--- config.mk ---
export PLATFORM = ihp-sg13g2
export DESIGN_NAME = priority_encoder_rr
export DESIGN_NICKNAME = d
export VERILOG_FILES = /design/src/rtl/enc_pkg.sv /design/src/rtl/enc_pick.sv /design/src/rtl/priority_encoder_rr.sv
export SDC_FILE = /design/constraint.sdc
export NUM_CORES = 1
export LEC_CHECK = 0
export BUFFER_PORTS_ARGS = -buffer_cell sg13g2_buf_2
export CAP_MARGIN = 10
export CORE_AREA = 24 24 87 90
export CTS_CLUSTER_SIZE = 8
export DETAILED_ROUTE_END_ITERATION = 12
export DIE_AREA = 0 0 111 114
export PLACE_DENSITY = 0.37
export SYNTH_ARGS = -nofsm -noshare
export SYNTH_HDL_FRONTEND = slang
export SYNTH_SLANG_ARGS = --single-unit
--- constraint.sdc ---
create_clock -name clk -period 1.7 [get_ports clk]
set_input_delay 0.51 -clock clk [delete_from_list [all_inputs] [get_ports clk]]
set_output_delay 0.51 -clock clk [all_outputs]
set_load 0.01 [all_outputs]
--- src/rtl/enc_pkg.sv ---
// Shared constants for the registered round-robin / fixed-priority request encoder.
package enc_pkg;

    localparam int ENC_MODE_FIXED = 0;
    localparam int ENC_MODE_RR    = 1;
    localparam int ERR_CNT_W      = 8;

endpackage

--- src/rtl/enc_pick.sv ---
// Combinational find-first-set starting at 'start' and wrapping W-1 -> 0.
// Returns idx=0 and none=1 for an all-zero request vector.
module enc_pick #(
    parameter int W     = 8,
    parameter int IDX_W = $clog2(W)
) (
    input  logic [W-1:0]     req,
    input  logic [IDX_W-1:0] start,
    output logic [IDX_W-1:0] idx,
    output logic             none
);

    // rot[k] is the request bit sitting k positions above start (modulo W)
    logic [W-1:0]     rot;
    logic [IDX_W-1:0] off;
    logic [IDX_W:0]   sum;

    for (genvar gi = 0; gi < W; gi++) begin : g_rot
        logic [IDX_W:0] pos;
        always_comb begin
            pos = {1'b0, start} + (IDX_W+1)'(gi);
            if (pos >= (IDX_W+1)'(W)) begin
                pos = pos - (IDX_W+1)'(W);
            end
        end
        assign rot[gi] = req[pos[IDX_W-1:0]];
    end

    // Descending scan so the smallest offset is the last one written
    always_comb begin
        off  = '0;
        none = 1'b1;
        for (int i = W - 1; i >= 0; i--) begin
            if (rot[i]) begin
                off  = IDX_W'(i);
                none = 1'b0;
            end
        end
    end

    always_comb begin
        sum = {1'b0, start} + {1'b0, off};
        if (sum >= (IDX_W+1)'(W)) begin
            sum = sum - (IDX_W+1)'(W);
        end
        idx = none ? '0 : sum[IDX_W-1:0];
    end

endmodule

--- src/rtl/priority_encoder_rr.sv ---
// Registered W-to-log2(W) request encoder with valid/ready on both sides.
// Optional multi-hot flag and saturating error counter: define ENC_MULTIHOT_ERR_EN.
module priority_encoder_rr
    import enc_pkg::*;
#(
    parameter int W     = 8,
    parameter int IDX_W = $clog2(W),
    parameter int MODE  = ENC_MODE_FIXED
) (
    input  logic                 clk,
    input  logic                 rst,
    input  logic                 in_valid,
    output logic                 in_ready,
    input  logic [W-1:0]         in_req,
    output logic                 out_valid,
    input  logic                 out_ready,
    output logic [IDX_W-1:0]     out_idx,
    output logic                 out_none
`ifdef ENC_MULTIHOT_ERR_EN
    ,
    output logic                 out_multi,
    output logic [ERR_CNT_W-1:0] err_count
`endif
);

    logic             out_valid_q, out_valid_d;
    logic [IDX_W-1:0] out_idx_q, out_idx_d;
    logic             out_none_q, out_none_d;
    logic [IDX_W-1:0] rr_ptr_q, rr_ptr_d;

    logic             accept;
    logic [IDX_W-1:0] pick_start;
    logic [IDX_W-1:0] pick_idx;
    logic             pick_none;

    // The slot frees up when empty or when the current result retires this cycle
    assign in_ready   = !out_valid_q || out_ready;
    assign accept     = in_valid && in_ready;
    assign pick_start = (MODE == ENC_MODE_RR) ? rr_ptr_q : '0;

    enc_pick #(
        .W     (W),
        .IDX_W (IDX_W)
    ) u_pick (
        .req   (in_req),
        .start (pick_start),
        .idx   (pick_idx),
        .none  (pick_none)
    );

    always_comb begin
        out_valid_d = out_valid_q;
        out_idx_d   = out_idx_q;
        out_none_d  = out_none_q;
        rr_ptr_d    = rr_ptr_q;
        if (accept) begin
            out_valid_d = 1'b1;
            out_idx_d   = pick_idx;
            out_none_d  = pick_none;
            if ((MODE == ENC_MODE_RR) && !pick_none) begin
                rr_ptr_d = (pick_idx == IDX_W'(W - 1)) ? '0 : pick_idx + 1'b1;
            end
        end else if (out_ready) begin
            out_valid_d = 1'b0;
        end
    end

    always_ff @(posedge clk) begin
        if (rst) begin
            out_valid_q <= 1'b0;
            out_idx_q   <= '0;
            out_none_q  <= 1'b0;
            rr_ptr_q    <= '0;
        end else begin
            out_valid_q <= out_valid_d;
            out_idx_q   <= out_idx_d;
            out_none_q  <= out_none_d;
            rr_ptr_q    <= rr_ptr_d;
        end
    end

    assign out_valid = out_valid_q;
    assign out_idx   = out_idx_q;
    assign out_none  = out_none_q;

`ifdef ENC_MULTIHOT_ERR_EN
    logic                 out_multi_q, out_multi_d;
    logic [ERR_CNT_W-1:0] err_count_q, err_count_d;
    logic                 req_multi;

    // Clearing the lowest set bit leaves something behind only if >1 bit was set
    assign req_multi = |(in_req & (in_req - W'(1)));

    always_comb begin
        out_multi_d = out_multi_q;
        err_count_d = err_count_q;
        if (accept) begin
            out_multi_d = req_multi;
            if (req_multi && (err_count_q != {ERR_CNT_W{1'b1}})) begin
                err_count_d = err_count_q + 1'b1;
            end
        end
    end

    always_ff @(posedge clk) begin
        if (rst) begin
            out_multi_q <= 1'b0;
            err_count_q <= '0;
        end else begin
            out_multi_q <= out_multi_d;
            err_count_q <= err_count_d;
        end
    end

    assign out_multi = out_multi_q;
    assign err_count = err_count_q;
`else
`endif

endmodule

==> flow_metrics.py <==
metrics = {
    "final_layout": {
        "antenna_cells_inserted": 0,
        "fin_area_um2": 748,
        "post-route-util_pct": 19.7,
        "final_cell_mix": "20 x buf_2, 5 x dfrbpq_1, 5 x tiehi",
        "final_common_cell": "buf_2",
        "final_nets": 71,
        "area_growth_pct": 40.6,
        "drive_gt1_share_pct": 41.4,
    },
    "global_routing": {
        "grt_max_degree": 9,
        "grt_pass1_wl_um": 2060,
        "grt_pass1_vias": 338,
        "metal2_usage_pct": 3.12,
        "track_usage_pct": 1.63,
        "antenna_found_initial": 0,
        "use_metal3_pct": 3.32,
        "grt_overflow_total": 0,
        "globalRoutemetal4Util_pct": 0,
        "top_usage_layer": "Metal3",
    },
    "critical_path": {
        "worstPathArrival_ns": 0.78,
        "r2r_cells": 4,
        "critical_path_required_ns": 1.19,
        "worst-setup-path-type": "input port to primary output",
        "reg2reg_slack_ns": 0.98,
        "worstReg2RegEnd": "out_idx[1]",
        "cp-start-kind": "input port",
        "path_max_fanout": 3,
        "r2r_start": "out_valid",
        "endpoint_kind": "primary output",
    },
    "timing": {
        "fin_skew_ns": 0.00333,
        "fin_crit_sh_pct": 75.6,
        "relSlewSlack_pct": 94.9,
        "fin_setup_tns_ns": 0,
        "rsz0062_at_grt": "false",
        "max_freq_mhz": 778,
        "slew_viol_final": 0,
        "hold_violations": 0,
        "setup_viol": 0,
        "fanout_violations": 0,
        "holdWs_ns": 0.302,
        "worstMarginPinSlew_ns": 0.128,
        "finalWorstPathRequiredPeriod_ns": 1.29,
    },
    "cts": {
        "post-cts-setup-buffers": 0,
        "clk_path_buf_depth": 2,
        "cts_tree": "built",
        "path_clk_slew_ns": 0.04,
        "root_buffer": "buf_2",
        "postCtsHoldBufs": 0,
        "clk_latency_ns": 0.15,
        "numCtsBuffers": 3,
        "cts_max_level": 1,
        "cts.repair.resized": 0,
        "clock-sinks": 5,
    },
    "synthesis": {
        "synth_cells": 33,
        "yosys.area_share.simple_pct": 36.5,
        "ys_seq_area_share_pct": 46.1,
        "synth-compound-area-share_pct": 14.0,
        "synth_area_um2": 532,
        "synthDistinctLibCells": 18,
        "synthXorXnorAreaFrac_pct": 0,
        "ys_warn_count": 1,
        "synth_comb_area_leader": "simple AND/OR/NAND/NOR gates",
        "yosys_register_bits": 5,
        "avgSynthCellArea_um2": 16.1,
        "synthMuxAreaShare_pct": 0,
    },
    "routing": {
        "drtIter0Drc": 7,
        "routed_wl_um": 1380,
        "antenna_left": 0,
        "vias": 289,
        "route.detailed.wl_per_inst_um": 23.9,
        "routed_via_density": 4.98,
        "drt_drc_violations_left": 0,
        "firstDrtPassIters": 2,
    },
    "place": {
        "portBuffers": 17,
        "dp_hpwl_um": 1170,
        "gp_congestion": 0.517,
        "dpl_cell_area_um2": 715,
    },
    "floorplanning": {
        "start_util_pct": 14.0,
        "io_pins": 18,
        "rows": 16,
        "core_um2": 3800,
        "well_tap_count": 0,
        "fp.dieH_um": 114,
        "chipWidth_um": 111,
        "die_area_um2": 12700,
    },
    "pwr": {
        "p_leak_nw": 189,
        "vdd_drop_max_uv": 1470,
        "pwr_density_cell_nw_per_um2": 355,
    },
    "hold_path": {
        "min_to": "out_none",
        "hold_depth": 2,
        "min_from": "out_none",
        "hp-class": "flip-flop to flip-flop",
    },
    "status": {
        "status": "complete, no violations",
    },
    "job": {
        "maxCapViolCount": 0,
    },
}
==> flip-flops by register name, indices dropped and copies added (netlist names) <==
register and cells:
out_idx 3, out_valid 1, out_none 1
==> cell usage after synthesis, drive strengths merged <==
library cell | n | area [µm²]
or4 | 1 | 14.5
nand2 | 3 | 25.4
a221oi | 1 | 14.5
tiehi | 1 | 7.26
nor2b | 1 | 9.07
nand2b | 3 | 32.7
dfrbpq | 5 | 245
o21ai | 3 | 27.2
or3 | 1 | 12.7
inv | 2 | 10.9
nor4 | 1 | 21.8
nand3b | 3 | 38.1
a21oi | 3 | 32.7
or2 | 2 | 18.1
nor2 | 3 | 21.8
==> stage by stage <==
stage / setup slack (ns) / total power [mW] / std cells
floorplan: 0.565 / 0.180 / 37
global placement: 0.421 / 0.198 / 54
detailed placement: 0.414 / 0.198 / 54
CTS: 0.411 / 0.269 / 58
global route: 0.397 / 0.278 / 58
finish: 0.415 / 0.265 / 58
==> layer usage <==
layer	share of wire, %	vias to the layer above	wire length [µm]
Metal5	0	-	0
Metal4	0	0	0
Metal3	60	0	835
Metal2	40	127	548
Metal1	-	162	-
==> report_power, final <==
| group | internal, mW | total [mW] | switching (mW) |
|---|---|---|---|
| combinational | 0.0159 | 0.0312 | 0.0153 |
| sequential | 0.163 | 0.164 | 0.00130 |
| clock | 0.0364 | 0.0698 | 0.0332 |
==> how the worst max path moves through the flow <==
stage                   start       end  slack (ns)  cells past startpoint
floorplan           out_ready  in_ready        0.57                      1
finish              out_ready  in_ready        0.41                      3
CTS                 out_ready  in_ready        0.41                      3
global placement    out_ready  in_ready        0.42                      3
global route        out_ready  in_ready        0.40                      3
detailed placement  out_ready  in_ready        0.41                      3
==> critical path: stages <==
cell and delay [ns]:
buf_2 0.06, nand2b_2 0.11, buf_2 0.10
==> logic make-up (layout without fill, tap and decap cells) <==
family          Yosys count  after routing
compound gates            7              7
buf+inv                   2             23
flops                     5              5
other cells               1              5
simple gates             18             18
==> cell type report <==
class	count	area, µm²
Clock inverter	1	5.44
Sequential cell	5	245
Fill cell	295	3060
Inverter	2	10.9
Clock buffer	3	27.2
Tie cell	5	36.3
Timing Repair Buffer	17	154
Multi-Input combinational cell	25	269
Note: power is estimated with default switching activity, not from simulation.
